The PDK used here is ASAP7 with modified .lib files: the timing, capacitance and power values were changed, while the .lef, .gds and wire RC files are unchanged. All results below are for the modified .lib, and differ from what the original PDK gives.

$ cat src/rtl/branch_hazard_ctrl_pkg.sv
// ============================================================================
// Module : pipeline_pkg
// Brief  : Shared state encoding and hazard-need constants for branch_hazard_ctrl.
// Rev    : 1.0  initial release
// ============================================================================
`default_nettype none

package pipeline_pkg;

    typedef enum logic [0:0] {
        ST_RUN   = 1'b0,
        ST_STALL = 1'b1
    } state_t;

    localparam logic [1:0] NEED_NONE     = 2'd0;
    localparam logic [1:0] NEED_LOAD_EX  = 2'd2;
    localparam logic [1:0] NEED_ALU_EX   = 2'd1;
    localparam logic [1:0] NEED_LOAD_MEM = 2'd1;
    localparam logic [4:0] REG_ZERO      = 5'd0;

    function automatic logic [1:0] need_max(input logic [1:0] a, input logic [1:0] b);
        return (a > b) ? a : b;
    endfunction

endpackage

`default_nettype wire

$ cat src/rtl/branch_hazard_ctrl_hazard_need.sv
// ============================================================================
// Module : hazard_need
// Brief  : Stall cycles one branch source register needs before it reaches a
//          forwarding path into the ID-stage comparator.
// Rev    : 1.0  initial release
// ============================================================================
`default_nettype none

module hazard_need
    import pipeline_pkg::*;
(
    input  logic [4:0] i_src,
    input  logic [4:0] i_ex_wbadd,
    input  logic       i_ex_regwrite,
    input  logic       i_ex_memread,
    input  logic [4:0] i_mem_wbadd,
    input  logic       i_mem_regwrite,
    input  logic       i_mem_memread,
    output logic [1:0] o_need
);

    logic w_src_nz;
    logic w_ex_hit;
    logic w_mem_hit;

    assign w_src_nz  = (i_src != REG_ZERO);
    assign w_ex_hit  = w_src_nz && i_ex_regwrite  && (i_ex_wbadd  == i_src);
    assign w_mem_hit = w_src_nz && i_mem_regwrite && (i_mem_wbadd == i_src);

    // The youngest producer (EX) holds the live value, so it shadows MEM.
    always_comb begin
        o_need = NEED_NONE;
        if (w_ex_hit) begin
            o_need = i_ex_memread ? NEED_LOAD_EX : NEED_ALU_EX;
        end else if (w_mem_hit && i_mem_memread) begin
            o_need = NEED_LOAD_MEM;
        end
    end

endmodule

`default_nettype wire

$ cat src/rtl/branch_hazard_ctrl.sv
// ============================================================================
// Module : branch_hazard_ctrl
// Brief  : ID-stage stall/flush controller for early branch resolution.
// Rev    : 1.0  initial release
// ============================================================================
`default_nettype none

module branch_hazard_ctrl
    import pipeline_pkg::*;
#(
    parameter int CNT_W = 32
) (
    input  logic             clk,
    input  logic             rst_n,
    input  logic             ID_isbranch,
    input  logic             ID_usert,
    input  logic [4:0]       rs,
    input  logic [4:0]       rt,
    input  logic [4:0]       EXwbadd,
    input  logic             EXregwrite,
    input  logic             EXmemread,
    input  logic [4:0]       MEMwbadd,
    input  logic             MEMregwrite,
    input  logic             MEMmemread,
    input  logic             branch_taken,
    output logic             pc_write,
    output logic             ifid_write,
    output logic             idex_bubble,
    output logic             ifid_flush,
    output logic [CNT_W-1:0] stall_cycles
);

    localparam logic [CNT_W-1:0] C_CNT_ONE = {{(CNT_W-1){1'b0}}, 1'b1};
    localparam logic [CNT_W-1:0] C_CNT_MAX = {CNT_W{1'b1}};

    state_t           r_state;
    state_t           w_state_nxt;
    logic [1:0]       r_cnt;
    logic [1:0]       w_cnt_nxt;
    logic [CNT_W-1:0] r_stall_cycles;

    logic [1:0] w_need_rs;
    logic [1:0] w_need_rt;
    logic [1:0] w_need;
    logic       w_stall_raw;
    logic       w_stall;

    hazard_need u_need_rs (
        .i_src          (rs),
        .i_ex_wbadd     (EXwbadd),
        .i_ex_regwrite  (EXregwrite),
        .i_ex_memread   (EXmemread),
        .i_mem_wbadd    (MEMwbadd),
        .i_mem_regwrite (MEMregwrite),
        .i_mem_memread  (MEMmemread),
        .o_need         (w_need_rs)
    );

    hazard_need u_need_rt (
        .i_src          (rt),
        .i_ex_wbadd     (EXwbadd),
        .i_ex_regwrite  (EXregwrite),
        .i_ex_memread   (EXmemread),
        .i_mem_wbadd    (MEMwbadd),
        .i_mem_regwrite (MEMregwrite),
        .i_mem_memread  (MEMmemread),
        .o_need         (w_need_rt)
    );

    // Gating on ID_isbranch keeps don't-care operand fields off the outputs.
    always_comb begin
        w_need = NEED_NONE;
        if (ID_isbranch) begin
            w_need = need_max(w_need_rs, ID_usert ? w_need_rt : NEED_NONE);
        end
    end

    always_comb begin
        w_state_nxt = r_state;
        w_cnt_nxt   = r_cnt;
        w_stall_raw = 1'b0;
        case (r_state)
            ST_RUN: begin
                if (w_need != NEED_NONE) begin
                    w_stall_raw = 1'b1;
                    w_cnt_nxt   = w_need - 2'd1;
                    w_state_nxt = (w_need == NEED_LOAD_EX) ? ST_STALL : ST_RUN;
                end
            end
            ST_STALL: begin
                w_stall_raw = 1'b1;
                w_cnt_nxt   = r_cnt - 2'd1;
                if (r_cnt <= 2'd1) begin
                    w_state_nxt = ST_RUN;
                end
            end
            default: begin
                w_state_nxt = ST_RUN;
            end
        endcase
    end

    always_ff @(posedge clk or negedge rst_n) begin
        if (!rst_n) begin
            r_state        <= ST_RUN;
            r_cnt          <= 2'd0;
            r_stall_cycles <= '0;
        end else begin
            r_state <= w_state_nxt;
            r_cnt   <= w_cnt_nxt;
            if (w_stall && (r_stall_cycles != C_CNT_MAX)) begin
                r_stall_cycles <= r_stall_cycles + C_CNT_ONE;
            end
        end
    end

    // Reset forces the pipeline-open values even if hazard inputs are live.
    assign w_stall      = rst_n & w_stall_raw;
    assign pc_write     = ~w_stall;
    assign ifid_write   = ~w_stall;
    assign idex_bubble  = w_stall;
    assign ifid_flush   = rst_n & ID_isbranch & branch_taken & ~w_stall;
    assign stall_cycles = r_stall_cycles;

endmodule

`default_nettype wire
$ cat config.mk
export PLATFORM = asap7
export DESIGN_NAME = branch_hazard_ctrl
export DESIGN_NICKNAME = d
export VERILOG_FILES = /design/src/rtl/branch_hazard_ctrl_pkg.sv /design/src/rtl/branch_hazard_ctrl_hazard_need.sv /design/src/rtl/branch_hazard_ctrl.sv
export SDC_FILE = /design/constraint.sdc
export NUM_CORES = 1
export LEC_CHECK = 0
export BUFFER_PORTS_ARGS = -buffer_cell BUFx2_ASAP7_75t_R
export CORE_MARGIN = 0.75
export CORE_UTILIZATION = 49
export CORNER = TC
export CTS_BUF_LIST = BUFx16f_ASAP7_75t_R
export DETAILED_ROUTE_END_ITERATION = 16
export PLACE_DENSITY = 0.78
export SYNTH_ARGS = -nofsm -noshare
export SYNTH_HDL_FRONTEND = slang
export SYNTH_SLANG_ARGS = --single-unit
export TC_NLDM_LIB_FILES = /design/modified/asap7sc7p5t_AO_RVT_TT_nldm_211120.lib /design/modified/asap7sc7p5t_INVBUF_RVT_TT_nldm_220122.lib /design/modified/asap7sc7p5t_OA_RVT_TT_nldm_211120.lib /design/modified/asap7sc7p5t_SIMPLE_RVT_TT_nldm_211120.lib /design/modified/asap7sc7p5t_SEQ_RVT_TT_nldm_220123.lib
$ cat constraint.sdc
# times in ps, capacitances in fF
create_clock -name clk -period 300 [get_ports clk]
set_input_delay 45 -clock clk [delete_from_list [all_inputs] [get_ports clk]]
set_output_delay 45 -clock clk [all_outputs]
set_load 0.5 [all_outputs]
$ cat asap7_excerpts/config.mk
# Some lines of asap7/config.mk
# The design's config.mk overrides what is set with ?=.
export DONT_USE_CELLS          = *x1p*_ASAP7* *xp*_ASAP7*
export DONT_USE_CELLS          += SDF* ICG*
export PLACE_DENSITY ?= 0.60
export MIN_ROUTING_LAYER       ?= M2
export MIN_CLK_ROUTING_LAYER   ?= M4
export MAX_ROUTING_LAYER       ?= M7
$ cat asap7_excerpts/tech.lef
# Some lines of asap7/lef/asap7_tech_1x_201209.lef
LAYER M1
  TYPE ROUTING ;
  DIRECTION VERTICAL ;
  PITCH 0.036 ;
  WIDTH 0.018 ;
END M1
LAYER M2
  TYPE ROUTING ;
  DIRECTION HORIZONTAL ;
  WIDTH 0.018 ;
  PITCH 0.045 0.036 ;
END M2
LAYER M3
  TYPE ROUTING ;
  DIRECTION VERTICAL ;
  PITCH 0.036 ;
  WIDTH 0.018 ;
END M3
LAYER M4
  TYPE ROUTING ;
  DIRECTION HORIZONTAL ;
  PITCH 0.048 ;
  WIDTH 0.024 ;
END M4
LAYER M5
  TYPE ROUTING ;
  DIRECTION VERTICAL ;
  PITCH 0.048 ;
  WIDTH 0.024 ;
END M5
LAYER M6
  TYPE ROUTING ;
  DIRECTION HORIZONTAL ;
  PITCH 0.064 ;
  WIDTH 0.032 ;
END M6
LAYER M7
  TYPE ROUTING ;
  DIRECTION VERTICAL ;
  PITCH 0.064 ;
  WIDTH 0.032 ;
  TYPE ROUTING ;
  DIRECTION VERTICAL ;
END M7
# Some lines of asap7/lef/asap7sc7p5t_28_R_1x_220121a.lef
SITE asap7sc7p5t
  CLASS CORE ;
  SIZE 0.054 BY 0.270 ;
END asap7sc7p5t
$ cat asap7_excerpts/setRC.tcl
# Some lines of asap7/setRC.tcl
# kohm/um and fF/um, for estimates until the routed wires are extracted.
set_layer_rc -layer M2 -resistance 4.62311E-02 -capacitance 1.84542E-01
set_layer_rc -layer M3 -resistance 3.63251E-02 -capacitance 1.53955E-01
set_layer_rc -layer M4 -resistance 2.03083E-02 -capacitance 1.89434E-01
set_layer_rc -layer M5 -resistance 1.93005E-02 -capacitance 1.71593E-01
set_layer_rc -layer M6 -resistance 1.18619E-02 -capacitance 1.76146E-01
set_layer_rc -layer M7 -resistance 1.25311E-02 -capacitance 1.47030E-01
set_wire_rc -signal -resistance 3.23151E-02 -capacitance 1.73323E-01
set_wire_rc -clock -resistance 5.13971E-02 -capacitance 1.44549E-01
$ cat asap7_excerpts/modified/cells.lib
/* modified .lib: these are not the original PDK's values */
/* An excerpt, not the whole library; the values are the modified ones that the flow read. It holds,
   for a selection of cell families, the type with the most total area after synthesis of run 1.
   Some cells of the worst setup path after synthesis of run 1 are included. Delay tables are given
   for some arcs of that path, cut to the rows and columns near its slews and loads. Of an arc's
   conditions, only those that set its delay on the path are kept. The other tables are samples, cut
   to their first index points. Units and nominal conditions, the same in each file, are given once.
   Everything else is left out. */
/* /design/modified/asap7sc7p5t_AO_RVT_TT_nldm_211120.lib (modified) */
library (asap7sc7p5t_AO_RVT_TT_nldm_211120) {
  delay_model : table_lookup;
  capacitive_load_unit (1,ff);
  leakage_power_unit : "1pW";
  time_unit : "1ps";
  voltage_unit : "1V";
  nom_voltage : 0.7;
  lu_table_template (delay_template_7x7_x1) {
    variable_1 : input_net_transition;
    variable_2 : total_output_net_capacitance;
  }
  cell (AO21x1_ASAP7_75t_R) {
    area : 0.08748;
    leakage_power () {
      value : 63.0932;
    }
    pin (Y) {
      direction : output;
      function : "(A1 * A2) + (B)";
    }
    pin (A1) {
      direction : input;
      capacitance : 0.45038;
    }
    pin (A2) {
      direction : input;
      capacitance : 0.461716;
    }
    pin (B) {
      direction : input;
      capacitance : 0.462297;
    }
  }
  cell (AO21x2_ASAP7_75t_R) {
    area : 0.10206;
    pin (Y) {
      direction : output;
      function : "(A1 * A2) + (B)";
      timing () {
        related_pin : "B";
        timing_sense : positive_unate;
        timing_type : combinational;
        when : "(!A1 * A2)";
        cell_rise (delay_template_7x7_x1) {
          index_1 ("10, 20");
          index_2 ("2.88, 5.76");
          values ( \
            "14.3118, 18.424", \
            "16.5329, 20.6682" \
          );
        }
      }
    }
    pin (A1) {
      direction : input;
      capacitance : 0.450635;
    }
    pin (A2) {
      direction : input;
      capacitance : 0.463158;
    }
    pin (B) {
      direction : input;
      capacitance : 0.463681;
    }
  }
}
/* /design/modified/asap7sc7p5t_INVBUF_RVT_TT_nldm_220122.lib (modified) */
library (asap7sc7p5t_INVBUF_RVT_TT_nldm_211120) {
  lu_table_template (delay_template_7x7_x1) {
    variable_1 : input_net_transition;
    variable_2 : total_output_net_capacitance;
  }
  power_lut_template (power_template_7x7_x1) {
    variable_1 : input_transition_time;
    variable_2 : total_output_net_capacitance;
  }
  cell (BUFx6f_ASAP7_75t_R) {
    area : 0.1458;
    leakage_power () {
      value : 245.563;
    }
    pin (Y) {
      direction : output;
      function : "A";
      timing () {
        related_pin : "A";
        timing_sense : positive_unate;
        timing_type : combinational;
        cell_rise (delay_template_7x7_x1) {
          index_1 ("10, 20");
          index_2 ("2.88, 5.76, 11.52");
          values ( \
            "18.0619, 20.72, 25.4045", \
            "21.6981, 24.3454, 29.0104" \
          );
        }
      }
    }
    pin (A) {
      direction : input;
      capacitance : 1.22693;
    }
  }
  cell (INVx1_ASAP7_75t_R) {
    area : 0.04374;
    leakage_power () {
      value : 38.3691;
    }
    pin (Y) {
      direction : output;
      function : "!A";
      timing () {
        related_pin : "A";
        timing_sense : negative_unate;
        timing_type : combinational;
        cell_rise (delay_template_7x7_x1) {
          index_1 ("5, 10");
          index_2 ("0.72, 1.44");
          values ( \
            "5.18036, 7.38094", \
            "6.52452, 8.71193" \
          );
        }
      }
      internal_power () {
        related_pin : "A";
        rise_power (power_template_7x7_x1) {
          index_1 ("5, 10, 20");
          index_2 ("0.72, 1.44, 2.88");
          values ( \
            "0.122792, 0.126005, 0.128175", \
            "0.117399, 0.12043, 0.121359", \
            "0.115509, 0.117425, 0.121233" \
          );
        }
      }
    }
    pin (A) {
      direction : input;
      capacitance : 0.495942;
    }
  }
}
/* /design/modified/asap7sc7p5t_OA_RVT_TT_nldm_211120.lib (modified) */
library (asap7sc7p5t_OA_RVT_TT_nldm_211120) {
  lu_table_template (delay_template_7x7_x1) {
    variable_1 : input_net_transition;
    variable_2 : total_output_net_capacitance;
  }
  cell (OA21x2_ASAP7_75t_R) {
    area : 0.10206;
    leakage_power () {
      value : 172.487;
    }
    pin (Y) {
      direction : output;
      function : "(A1 * B) + (A2 * B)";
      timing () {
        related_pin : "A1";
        timing_sense : positive_unate;
        timing_type : combinational;
        cell_rise (delay_template_7x7_x1) {
          index_1 ("5, 10, 20");
          index_2 ("1.44, 2.88, 5.76");
          values ( \
            "17.8797, 21.0058, 26.4317", \
            "19.1689, 22.2929, 27.712", \
            "21.9749, 25.0515, 30.4802" \
          );
        }
      }
    }
    pin (A1) {
      direction : input;
      capacitance : 0.610152;
    }
    pin (A2) {
      direction : input;
      capacitance : 0.64338;
    }
    pin (B) {
      direction : input;
      capacitance : 0.629919;
    }
  }
}
/* /design/modified/asap7sc7p5t_SIMPLE_RVT_TT_nldm_211120.lib (modified) */
library (asap7sc7p5t_SIMPLE_RVT_TT_nldm_211120) {
  lu_table_template (delay_template_7x7_x1) {
    variable_1 : input_net_transition;
    variable_2 : total_output_net_capacitance;
  }
  power_lut_template (power_template_7x7_x1) {
    variable_1 : input_transition_time;
    variable_2 : total_output_net_capacitance;
  }
  cell (AND4x1_ASAP7_75t_R) {
    area : 0.10206;
    leakage_power () {
      value : 87.5214;
    }
    pin (Y) {
      direction : output;
      function : "(A * B * C * D)";
      timing () {
        related_pin : "A";
        timing_sense : positive_unate;
        timing_type : combinational;
        cell_rise (delay_template_7x7_x1) {
          index_1 ("5, 10, 20");
          index_2 ("0.72, 1.44, 2.88");
          values ( \
            "27.737, 32.0815, 39.4333", \
            "28.9258, 33.3075, 40.6051", \
            "31.678, 36.0178, 43.3446" \
          );
        }
      }
    }
    pin (A) {
      direction : input;
      capacitance : 0.428126;
    }
    pin (B) {
      direction : input;
      capacitance : 0.397815;
    }
    pin (C) {
      direction : input;
      capacitance : 0.395499;
    }
    pin (D) {
      direction : input;
      capacitance : 0.408801;
    }
  }
  cell (NAND2x1_ASAP7_75t_R) {
    area : 0.08748;
    leakage_power () {
      value : 93.0602;
    }
    pin (Y) {
      direction : output;
      function : "(!A) + (!B)";
      timing () {
        related_pin : "B";
        timing_sense : negative_unate;
        timing_type : combinational;
        cell_rise (delay_template_7x7_x1) {
          index_1 ("5, 10");
          index_2 ("0.72, 1.44");
          values ( \
            "9.93442, 13.5495", \
            "11.9912, 15.5389" \
          );
        }
      }
    }
    pin (A) {
      direction : input;
      capacitance : 0.861459;
    }
    pin (B) {
      direction : input;
      capacitance : 0.861588;
    }
  }
  cell (NOR2x1_ASAP7_75t_R) {
    area : 0.08748;
    leakage_power () {
      value : 50.0583;
    }
    pin (Y) {
      direction : output;
      function : "(!A * !B)";
      timing () {
        related_pin : "A";
        timing_sense : negative_unate;
        timing_type : combinational;
        cell_rise (delay_template_7x7_x1) {
          index_1 ("5, 10, 20");
          index_2 ("0.72, 1.44");
          values ( \
            "6.36236, 8.28569", \
            "7.39311, 9.33163", \
            "9.02966, 11.1867" \
          );
        }
      }
    }
    pin (A) {
      direction : input;
      capacitance : 0.801088;
    }
    pin (B) {
      direction : input;
      capacitance : 0.813744;
    }
  }
  cell (OR4x1_ASAP7_75t_R) {
    area : 0.10206;
    leakage_power () {
      value : 46.19;
    }
    pin (Y) {
      direction : output;
      function : "(A) + (B) + (C) + (D)";
      timing () {
        related_pin : "C";
        timing_sense : positive_unate;
        timing_type : combinational;
        cell_fall (delay_template_7x7_x1) {
          index_1 ("10, 20, 40");
          index_2 ("0.72, 1.44");
          values ( \
            "23.6941, 26.2994", \
            "24.988, 27.6029", \
            "27.4573, 30.0639" \
          );
        }
      }
    }
    pin (A) {
      direction : input;
      capacitance : 0.625984;
    }
    pin (B) {
      direction : input;
      capacitance : 0.579448;
    }
    pin (C) {
      direction : input;
      capacitance : 0.575166;
    }
    pin (D) {
      direction : input;
      capacitance : 0.595594;
    }
  }
  cell (TIEHIx1_ASAP7_75t_R) {
    area : 0.04374;
    leakage_power () {
      value : 0.561173;
    }
    pin (H) {
      direction : output;
      function : "1";
    }
  }
  cell (XNOR2x1_ASAP7_75t_R) {
    area : 0.17496;
    leakage_power () {
      value : 236.995;
    }
    pin (Y) {
      direction : output;
      function : "(A * B) + (!A * !B)";
      timing () {
        related_pin : "B";
        timing_sense : positive_unate;
        timing_type : combinational;
        when : "A";
        cell_rise (delay_template_7x7_x1) {
          index_1 ("5, 10");
          index_2 ("0.72, 1.44");
          values ( \
            "18.3975, 20.3732", \
            "19.4854, 21.4595" \
          );
        }
      }
      internal_power () {
        related_pin : "B";
        when : "!A";
        rise_power (power_template_7x7_x1) {
          index_1 ("5, 10, 20");
          index_2 ("0.72, 1.44, 2.88");
          values ( \
            "0.350845, 0.352913, 0.35398", \
            "0.347935, 0.349698, 0.352621", \
            "0.344729, 0.346183, 0.348959" \
          );
        }
      }
    }
    pin (A) {
      direction : input;
      capacitance : 1.398;
    }
    pin (B) {
      direction : input;
      capacitance : 1.39504;
    }
  }
}
/* /design/modified/asap7sc7p5t_SEQ_RVT_TT_nldm_220123.lib (modified) */
library (asap7sc7p5t_SEQ_RVT_TT_nldm_220123) {
  lu_table_template (delay_template_7x7) {
    variable_1 : input_net_transition;
    variable_2 : total_output_net_capacitance;
  }
  power_lut_template (passive_power_template_7x1) {
    variable_1 : input_transition_time;
  }
  cell (DFFASRHQNx1_ASAP7_75t_R) {
    area : 0.37908;
    leakage_power () {
      value : 222.187;
    }
    pin (QN) {
      direction : output;
      function : "IQN";
      timing () {
        related_pin : "CLK";
        timing_sense : non_unate;
        timing_type : rising_edge;
        cell_fall (delay_template_7x7) {
          index_1 ("5, 10, 20");
          index_2 ("2.88, 5.76");
          values ( \
            "59.1502, 70.9679", \
            "60.672, 72.4896", \
            "63.6295, 75.4492" \
          );
        }
      }
    }
    pin (CLK) {
      direction : input;
      capacitance : 0.509189;
      internal_power () {
        when : "(!D * !RESETN * !SETN * !QN)";
        rise_power (passive_power_template_7x1) {
          index_1 ("5, 10");
          values ( \
            "0.248323, 0.24562" \
          );
        }
      }
    }
    pin (D) {
      direction : input;
      capacitance : 0.617847;
    }
    pin (RESETN) {
      direction : input;
      capacitance : 0.813769;
    }
    pin (SETN) {
      direction : input;
      capacitance : 1.1874;
    }
    ff (IQN,IQNN) {
      clear : "!SETN";
      clocked_on : "CLK";
      next_state : "!D";
      preset : "!RESETN";
    }
  }
}
(results with the modified .lib)
==> Cells and area after synthesis of run 1, for the excerpt's cell types <==
{ "synth_cell_usage": {"columns": ["lib_cell", "count", "total_area_um2"], "rows": [
  ["DFFASRHQNx1", 35, 13.268],
  ["XNOR2x1", 22, 3.849],
  ["INVx1", 44, 1.925],
  ["OR4x1", 13, 1.327],
  ["AND4x1", 7, 0.714],
  ["BUFx6f", 4, 0.583],
  ["OA21x2", 5, 0.510],
  ["AO21x1", 5, 0.437],
  ["NOR2x1", 5, 0.437],
  ["NAND2x1", 4, 0.350],
  ["AO21x2", 1, 0.102],
  ["TIEHIx1", 1, 0.044],
  ["types not in the excerpt (18)", 70, 8.413],
  ["total", 216, 31.959]
]} }

==> Cell delays on the worst setup path before layout of run 1 <==
Ideal clock, no wire load.
{ "synth_path_start": {"kind": "register to register", "launch_clock_arrival_ps": 0.0} }
{ "synth_path_arcs": {"columns": ["lib_cell", "pins", "edges", "in_slew_ps", "load_fF", "arc_delay_ps"], "rows": [
  ["DFFASRHQNx1", "CLK->QN", "rise->fall", 0.0, 3.61, 60.6],
  ["OR4x2", "B->Y", "fall->fall", 37.7, 4.63, 38.2],
  ["OR5x1", "C->Y", "fall->fall", 18.4, 1.23, 31.4],
  ["BUFx6f", "A->Y", "fall->fall", 12.8, 5.84, 23.1],
  ["OR5x1", "D->Y", "fall->fall", 12.5, 4.26, 40.9],
  ["OR4x1", "C->Y", "fall->fall", 25.9, 0.86, 26.2],
  ["NAND2x1", "B->Y", "fall->rise", 9.8, 0.46, 10.6],
  ["AO21x2", "B->Y", "rise->rise", 12.0, 3.68, 15.9],
  ["BUFx6f", "A->Y", "rise->rise", 15.1, 5.79, 22.6],
  ["OR5x2", "E->Y", "rise->rise", 14.2, 1.38, 16.1],
  ["XNOR2x1", "B->Y", "rise->rise", 7.7, 0.62, 18.7]
]} }
{ "synth_path_end": {"t_arrival_ps": 304.3, "required_time_ps": 279.9, "setup_slack_ps": -24.3} }

(results with the modified .lib)
==> impl_metrics.py, run 1 <==
metrics = {
    "critical_path": {
        "critPathRequiredTime_ps": 255,
        "arrival_ps": 251,
        "reg2reg_depth": 9,
        "endpoint": "ifid_flush",
        "rr_endpoint": "stall_cycles[29]$_DFFE_PN0P_",
        "criticalPathCategory": "input pin to output port",
        "end_kind": "output port",
        "worstSetupStartpointType": "input pin",
        "crit_path_max_fanout": 4,
        "r2r_slack_ps": 9,
        "critPathLaunch": "rt[0]",
        "rr_startpoint": "stall_cycles[3]$_DFFE_PN0P_",
    },
    "cts": {
        "clock_latency_ps": 44,
        "cts.reportedPaths.clkPinSlew_ps": 11,
        "cts_buffers": 5,
        "clockRootBuffer": "BUFx16f",
        "holdBufCountCts": 0,
        "cts_tree": "built",
        "clock_path_buffers": 2,
        "cts_sinks": 35,
        "cts-htree-levels": 2,
    },
    "yosys": {
        "synthCells": 216,
        "synth_cell_types": 30,
        "netlist_area_um2": 31.96,
        "synthFlopType": "DFFASRHQNx1",
        "synth.most_common_cell": "INVx1",
        "synth_seq_cells": 35,
        "yosysWarningCount": 1,
        "yosys.area.top_type": "DFFASRHQNx1",
        "ys_top_cells_by_area": "DFFASRHQNx1 42%, XNOR2x1 12%, XNOR2x2 9.5%, INVx1 6.0%, OR4x1 4.2%",
        "ys_seq_area_share_pct": 41.51,
        "synth_top_area_share_pct": 41.51,
        "synthTopCellsByCount": "44 x INVx1, 35 x DFFASRHQNx1, 22 x XNOR2x1",
        "synthArstFlopShare_pct": 100.0,
        "synth.avg_cell_area_um2": 0.1480,
    },
    "floorplanning": {
        "die_h_um": 9.576,
        "start_util_pct": 50.73,
        "design.core.area_um2": 63.00,
        "num_rows": 29,
        "io_pins": 65,
        "die_x_um": 9.576,
        "die_area_um2": 91.70,
    },
    "sta": {
        "tightestPinTransition_ps": 98.37,
        "fin_crit_sh_pct": 98.50,
        "fin_skew_ps": 2.758,
        "slew_violations": 0,
        "fin_crit_ps": 295.5,
        "finalHoldViolCount": 0,
        "setup_viol": 0,
        "maxSlewHeadroom_pct": 69.26,
        "fin_ws_ps": 4.488,
        "fmax_mhz": 3384,
        "holdWs_ps": 10.59,
    },
    "routing": {
        "wl_um": 593,
        "drtAntennaViolNets": 0,
        "vias": 2366,
        "drtIter0Drc": 49,
        "wire_per_inst_um": 1.494,
        "drt_first_pass_iters": 4,
        "drc": 0,
        "routed_via_density": 5.960,
    },
    "layout": {
        "fin_nets": 367,
        "insertedDiodeCount": 0,
        "layout-drive-gt1-share_pct": 40.71,
        "syn_to_final_growth_pct": 35.90,
    },
    "power": {
        "p_leak_uw": 0.02870,
        "peakVddDrop_v": 0.003008,
        "power.density_mw_per_mm2": 8513,
    },
    "global_route": {
        "track_usage_pct": 8.738,
        "grt_pass1_vias": 2353,
        "grt_max_degree": 29,
        "grt_overflow": 0,
        "grt_pass1_wl_um": 1014,
    },
    "placed_design": {
        "port_buffers": 64,
        "place.gp.congestion": 0.5379,
        "post-place-ws_ps": -3.948,
        "hpwlAfterDp_um": 490.2,
    },
    "run": {
        "timing.max_cap.violations": 0,
    },
    "worst_hold_path": {
        "min-delay-path-class": "input pin to asynchronous set/reset pin",
    },
    "status": {
        "status": "finished clean",
    },
}
## area by class of cell
type | instances | area [µm²]
multi-input combinational | 131 | 16.07
inverter | 44 | 1.925
sequential | 35 | 13.27
fill | 334 | 19.57
clock buffer | 6 | 1.925
clock inverter | 2 | 0.1166
tap | 58 | 1.691
tie | 35 | 1.531
timing repair buffer | 86 | 6.911
## stage by stage
stage / util, % / cell area (µm²) / power [µW] / std cells / TNS, ps
2_1_floorplan: - / 33.45 / 143.3 / 250 / -574.2
3_3_place_gp: 64.96 / 40.93 / 168.9 / 386 / -5.172
3_5_place_dp: 64.96 / 40.93 / 170.0 / 386 / -24.53
4_1_cts: 68.20 / 42.97 / 368.5 / 394 / -5.096
5_1_grt: 68.94 / 43.43 / 379.9 / 397 / -0.6879
6_report: 68.94 / 43.43 / 369.8 / 397 / 0
## timing repair
item | in CTS | in global routing
gates resized for setup | 0 | 5
hold endpoints to repair | 0 | 0
setup buffers | 0 | 3
pin swaps | 0 | 6
endpoints found under the setup margin | 4 | 22
## report_power, final
part	internal, µW	switching (µW)
logic	41.7	30.3
clock network	138	61.7
registers	93.3	5.14
## registers in the layout, indices dropped and copies added (netlist names)
signal,count
r_state,1
r_cnt,2
stall_cycles,32
## placed cells by master, fill, tap and decap left out, types with 4 or more instances in the layout
cell         instances
BUFx3               21
OR5x1                5
NOR2x1               5
OA21x2               5
NAND2x1              4
AO21x1               5
BUFx2               62
OAI21x1              4
TIEHIx1             35
XNOR2x2             19
AND4x1               7
DFFASRHQNx1         35
BUFx16f              6
XNOR2x1             22
INVx1               44
OR3x2                4
OR3x1               14
OR4x1               13
## cell families after synthesis
family	count (synthesis)	share of synthesized area, %
and+or+nand+nor	68	21.12
buffers and inverters	49	8.075
xor gates and xnor gates	41	21.58
DFF	35	41.51
AOI/OAI and AO/OA	22	7.573
other	1	0.1369
## routing by layer
layer	vias to the layer above	wire, µm	track usage [%]
M7	-	0	0
M6	0	0	0
M5	0	40	3.771
M4	51	63	2.695
M3	176	293	17.54
M2	1249	196	18.93
M1	890	-	-
## critical path: stages
cell	delay (ps)
BUFx2	21
XNOR2x2	35
AND4x1	19
AND2x2	22
OA211x2	27
OAI21x1	16
AND5x1	44
BUFx3	21
## worst min path at each step
stage / slack [ps] / end / cells past startpoint / from
6_report: 11 / stall_cycles[25]$_DFFE_PN0P_ / 1 / rst_n
3_5_place_dp: 50 / stall_cycles[27]$_DFFE_PN0P_ / 1 / stall_cycles[27]$_DFFE_PN0P_
3_3_place_gp: 50 / stall_cycles[27]$_DFFE_PN0P_ / 1 / stall_cycles[27]$_DFFE_PN0P_
2_1_floorplan: 26 / r_cnt[0]$_DFFE_PN0P_ / 0 / rst_n
4_1_cts: 11 / stall_cycles[25]$_DFFE_PN0P_ / 1 / rst_n
5_1_grt: 11 / stall_cycles[30]$_DFFE_PN0P_ / 1 / rst_n
(Power assumes the default switching activity.)
==> run 2, diff against run 1 <==
RECOVER_POWER = 100   (was unset)
(results with the modified .lib)
==> run 2 against run 1 <==
  * Combinational power shrank 3%
  * Worst setup slack improved by 0.064 ps
  * Register-to-register slack hardly changed
  * Power decreased by 0.55%
  * Via count up 0.55%
  * Non-clock buffer count stayed put
  * Final cell count unchanged
  * Largest cell class unchanged
  * Sequential share of layout area is 0.16 points higher
  * Clock power barely moved
  * Clock skew down 0.57 ps
  * Fmax about the same
  * Critical path depth stayed put
==> impl_metrics.py, run 2 (synthesis gave the netlist of run 1 again) <==
metrics = {
    "status": {
        "status": "finished clean",
    },
    "floorplanning": {
        "design.core.area_um2": 63.00,
        "die_h_um": 9.576,
        "io_pins": 65,
        "die_area_um2": 91.70,
        "start_util_pct": 50.73,
        "die_x_um": 9.576,
        "num_rows": 29,
    },
    "routing": {
        "drc": 0,
        "vias": 2379,
        "drt_first_pass_iters": 4,
        "wl_m3_um": 296,
        "drtIter0Drc": 63,
        "wl_um": 597,
        "drtAntennaViolNets": 0,
        "wire_per_inst_um": 1.504,
        "routedLengthm2_um": 196,
        "wl_m4_um": 63,
        "routed_via_density": 5.992,
    },
    "sta": {
        "fmax_mhz": 3385,
        "setup_tns_ps": 0,
        "fin_ws_ps": 4.552,
        "maxSlewHeadroom_pct": 54.72,
        "holdWs_ps": 10.38,
        "fin_crit_sh_pct": 98.48,
        "fin_crit_ps": 295.4,
        "setup_viol": 0,
        "slew_violations": 0,
        "tightestPinTransition_ps": 144.9,
        "finalHoldViolCount": 0,
        "fin_skew_ps": 2.193,
    },
    "power": {
        "power.density_mw_per_mm2": 8512,
        "p_leak_uw": 0.02824,
        "peakVddDrop_v": 0.003028,
        "total_power_uw": 367.7,
    },
    "global_route": {
        "grt_overflow": 0,
        "grt_pass1_wl_um": 1014,
        "track_usage_pct": 8.738,
        "grt_max_degree": 29,
        "grt_pass1_vias": 2353,
    },
    "critical_path": {
        "crit_chain": "BUFx2 -> XNOR2x2 -> AND4x1 -> AND2x2 -> OA211x2 -> OAI21x1 -> AND5x1 -> BUFx3",
        "critPathRequiredTime_ps": 255,
        "end_kind": "output port",
        "cp.buffers_inverters": 2,
        "crit_path_max_fanout": 4,
        "arrival_ps": 250,
        "criticalPathCategory": "input pin to output port",
        "slowest_delay_ps": 44,
        "path_delay_family": "simple AND/OR/NAND/NOR gates",
        "worstSetupStartpointType": "input pin",
        "crit_slowest_cell": "AND5x1",
    },
    "cts": {
        "clockRootBuffer": "BUFx16f",
        "cts.reportedPaths.clkPinSlew_ps": 11,
        "cts_tree": "built",
        "cts_sinks": 35,
        "cts_buffers": 5,
        "clock_latency_ps": 44,
        "cts-htree-levels": 2,
        "holdBufCountCts": 0,
        "clock_path_buffers": 2,
    },
    "layout": {
        "insertedDiodeCount": 0,
        "final_cell_mix": "74 x BUFx2, 44 x INVx1, 35 x DFFASRHQNx1, 35 x TIEHIx1, 22 x XNOR2x1",
        "syn_to_final_growth_pct": 35.17,
        "layout-drive-gt1-share_pct": 40.41,
        "final_common_cell": "BUFx2",
        "largest_reg_flops": 32,
        "fin_nets": 367,
    },
    "placed_design": {
        "port_buffers": 64,
        "post-place-ws_ps": -3.948,
        "place.gp.congestion": 0.5379,
        "hpwlAfterDp_um": 490.2,
    },
    "run": {
        "timing.max_cap.violations": 0,
    },
    "worst_hold_path": {
        "min-delay-path-class": "input pin to asynchronous set/reset pin",
    },
}
[run 2: changes by cell type in the layout (fill, tap and decap cells not counted)]
cell    change
BUFx2      +12
BUFx3      -12
NOR2x1      +1
NOR2x2      -1
[run 2: worst reg2reg max path, stage delays in order, from the launching register on]
cell,delay [ps]
DFFASRHQNx1,53
OR4x2,34
OR5x1,33
OR5x1,33
OR4x1,25
NAND2x1,12
AO21x2,21
BUFx3,27
OR3x1,15
XNOR2x1,20
[run 2: area by class of cell]
class                   instances  area, µm²
flip-flops and latches         35      13.27
clock inverters                 2     0.1166
clock buffers                   6      1.925
tie cells                      35      1.531
inverters                      44      1.925
fillers                       346      19.80
well taps                      58      1.691
multi-input cells             131      16.01
repair buffers                 86      6.736
[run 2: worst paths after layout]
check | from | end | slack, ps | cells past startpoint
worst max register to register | stall_cycles[3]$_DFFE_PN0P_ | stall_cycles[29]$_DFFE_PN0P_ | 9 | 9
min in group clk | ID_isbranch | r_state$_DFF_PN0_ | 39 | 3
worst min-delay path | rst_n | stall_cycles[25]$_DFFE_PN0P_ | 10 | 1
worst max-delay path | rt[0] | ifid_flush | 5 | 8
max in group asynchronous | rst_n | stall_cycles[0]$_DFFE_PN0P_ | 185 | 2
worst min register to register | stall_cycles[27]$_DFFE_PN0P_ | stall_cycles[27]$_DFFE_PN0P_ | 51 | 1
[run 2: what timing repair did]
action	in CTS	in global routing
gates resized for setup	0	5
setup buffers	0	3
endpoints found under the setup margin	4	22
pin swaps	0	6
[run 2: through the flow]
step / util (%) / cell area [µm²] / cells
3_5_place_dp: 64.96 / 40.93 / 386
2_1_floorplan: - / 33.45 / 250
5_1_grt: 68.57 / 43.20 / 397
6_report: 68.57 / 43.20 / 397
3_3_place_gp: 64.96 / 40.93 / 386
4_1_cts: 68.20 / 42.97 / 394
[run 2: routing by layer]
metal | global-route usage, % | vias to the layer above | part of all wire [%]
M7 | 0 | - | 0
M6 | 0 | 0 | 0
M5 | 3.771 | 0 | 6.7
M4 | 2.695 | 53 | 11
M3 | 17.54 | 174 | 50
M2 | 18.93 | 1263 | 33
M1 | - | 889 | -
[run 2: report_power, final]
group | switching [µW] | internal [µW] | total [µW]
clock | 61.6 | 138 | 199
combinational | 30.3 | 39.9 | 70.2
sequential | 4.92 | 93.3 | 98.2
==> run 3, diff against run 2 <==
--- a/config.mk
+++ b/config.mk
@@ -7,5 +7,4 @@
 export LEC_CHECK = 0
 export BUFFER_PORTS_ARGS = -buffer_cell BUFx2_ASAP7_75t_R
-export CORE_MARGIN = 0.75
 export CORE_UTILIZATION = 49
 export CORNER = TC
==> constraint.sdc (replaced) <==
# times in ps, capacitances in fF
create_clock -name clk -period 300 [get_ports clk]
set_input_delay 60 -clock clk [delete_from_list [all_inputs] [get_ports clk]]
set_output_delay 60 -clock clk [all_outputs]
set_load 0.5 [all_outputs]
(results with the modified .lib)
==> run 3 against run 2 <==
  * The run now ends with negative setup slack unresolved
  * Combinational power rose by 9.7%
  * Global-route usage fell by 0.42 points
  * Power fell by 4.7%
  * Worst setup slack got worse by 21 ps
  * Via count fell by 0.21%
  * Worst hold slack improved by 8.2 ps
  * Critical path depth did not move
  * Sequential power barely moved
  * Clock skew rose by 1.1 ps
  * Utilization rose by 2.2 points
  * First-iteration DRC count fell by 13%
  * Non-clock buffer count rose by 3
  * Critical endpoint unchanged
  * Largest power group unchanged
  * Highest routed layer unchanged
==> impl_metrics.py, run 3 (synthesis gave the netlist of run 1 again) <==
metrics = {
    "placed_design": {
        "post-place-ws_ps": -24.92,
        "hpwlAfterDp_um": 508.1,
        "port_buffers": 64,
        "dp.cells": 389,
        "place.gp.congestion": 0.5478,
    },
    "critical_path": {
        "arrival_ps": 256,
        "critPathLaunch": "rt[4]",
        "endpoint": "ifid_flush",
        "rr_endpoint": "stall_cycles[6]$_DFFE_PN0P_",
        "rr_startpoint": "stall_cycles[2]$_DFFE_PN0P_",
        "reg2reg_depth": 9,
        "crit_path_max_fanout": 4,
        "critPathRequiredTime_ps": 240,
        "worstSetupStartpointType": "input pin",
        "criticalPathCategory": "input pin to output port",
        "end_kind": "output port",
        "r2r_slack_ps": 0.1,
    },
    "routing": {
        "wl_m3_um": 335,
        "wl_um": 648,
        "vias": 2374,
        "drtIter0Drc": 55,
        "drt_first_pass_iters": 4,
        "drc": 0,
        "wire_per_inst_um": 1.620,
        "drtAntennaViolNets": 0,
        "maxUsedRoutingLayer": "M5",
        "wl_m4_um": 69,
        "routed_via_density": 5.935,
        "routedLengthm2_um": 208,
    },
    "power": {
        "p_leak_uw": 0.02992,
        "total_power_uw": 350.3,
        "power.density_mw_per_mm2": 7860,
        "peakVddDrop_v": 0.002961,
    },
    "status": {
        "status": "complete, but fails checks",
        "violations": "negative setup slack",
    },
    "global_route": {
        "track_usage_pct": 8.316,
        "grt_max_degree": 33,
        "grt_overflow": 0,
        "grt_pass1_vias": 2377,
        "grt_pass1_wl_um": 1079,
    },
    "floorplanning": {
        "die_area_um2": 101.5,
        "start_util_pct": 50.73,
        "io_pins": 65,
        "die_h_um": 10.08,
        "num_rows": 29,
        "die_x_um": 10.08,
        "design.core.area_um2": 63.00,
    },
    "layout": {
        "final_common_cell": "BUFx2",
        "syn_to_final_growth_pct": 39.46,
        "multi_input_comb_area_um2": 16.24,
        "fillers": 305,
        "final_util_pct": 70.75,
        "seqCellArea_um2": 13.27,
        "stdcell_count": 400,
        "layout-drive-gt1-share_pct": 40.94,
        "insertedDiodeCount": 0,
        "final_cell_mix": "56 x BUFx2, 45 x INVx1, 35 x DFFASRHQNx1, 35 x TIEHIx1, 22 x XNOR2x1",
        "largest_reg_flops": 32,
        "fin_nets": 370,
    },
    "sta": {
        "slew_violations": 0,
        "maxSlewHeadroom_pct": 47.22,
        "fin_crit_sh_pct": 105.3,
        "fin_skew_ps": 3.284,
        "finalHoldViolCount": 0,
        "fin_ws_ps": -15.97,
        "setup_tns_ps": -15.97,
        "tightestPinTransition_ps": 168.9,
        "rsz0062_at_grt": "yes",
        "setup_viol": 1,
        "fmax_mhz": 3165,
        "fin_crit_ps": 316.0,
    },
    "worst_hold_path": {
        "min-delay-path-class": "input pin to asynchronous set/reset pin",
    },
    "cts": {
        "clock_path_buffers": 2,
        "holdBufCountCts": 0,
        "cts_sinks": 35,
        "cts.reportedPaths.clkPinSlew_ps": 10,
        "cts_tree": "built",
        "clock_latency_ps": 44,
        "clockRootBuffer": "BUFx16f",
        "cts_buffers": 5,
        "cts-htree-levels": 2,
    },
    "run": {
        "timing.max_cap.violations": 0,
    },
}
run 3: cell count changes in the layout (fill, tap and decap cells not counted), sizes merged:
cell / change
BUF: +2
INV: +1
run 3: report_power, final:
| part | internal (µW) | switching (µW) | leakage (µW) |
|---|---|---|---|
| combinational | 45.4 | 31.6 | 0.0241 |
| sequential | 93.3 | 5.10 | 0.00419 |
| clock | 116 | 58.9 | 0.00163 |
run 3: what timing repair did:
| item | 4_1_cts | 5_1_grt |
|---|---|---|
| pin swaps | 18 | 12 |
| gates cloned | 0 | 1 |
| setup endpoints to repair | 3 | 22 |
| setup buffers | 1 | 1 |
| gates resized for setup | 41 | 8 |
run 3: routing by layer:
metal  track usage [%]  vias up
M1                   -      894
M2               16.92     1284
M3               17.23      151
M4               2.920       45
M5               3.550        0
M6                   0        0
M7                   0        -
run 3: area by class of cell:
cell class	count	area share, %
Clock buffer	5	3.598
Tap cell	58	3.795
Clock inverter	3	0.3598
Tie cell	35	3.435
Timing Repair Buffer	89	18.25
Multi-Input combinational cell	131	36.44
Sequential cell	35	29.77
Inverter	44	4.351
run 3: worst min path at each step:
stage | from | to | slack, ps | depth (start not counted)
5_1_grt | rst_n | stall_cycles[29]$_DFFE_PN0P_ | 19 | 1
6_report | rst_n | stall_cycles[27]$_DFFE_PN0P_ | 19 | 1
3_5_place_dp | stall_cycles[27]$_DFFE_PN0P_ | stall_cycles[27]$_DFFE_PN0P_ | 50 | 1
4_1_cts | rst_n | stall_cycles[29]$_DFFE_PN0P_ | 19 | 1
2_1_floorplan | rst_n | r_cnt[0]$_DFFE_PN0P_ | 41 | 0
3_3_place_gp | stall_cycles[27]$_DFFE_PN0P_ | stall_cycles[27]$_DFFE_PN0P_ | 50 | 1
run 3: metrics by stage:
step / hold WS (ps) / area, µm²
4_1_cts: 18.66 / 44.40
3_5_place_dp: 50.39 / 41.25
5_1_grt: 18.76 / 44.57
2_1_floorplan: 41.38 / 33.45
6_report: 18.62 / 44.57
3_3_place_gp: 49.72 / 41.25
run 3: critical path: stages:
cell and delay, ps:
BUFx12f 14, XNOR2x2 31, AND4x1 21, AND2x4 20, OA211x2 27, OAI21x1 17, AND5x1 45, BUFx3 20
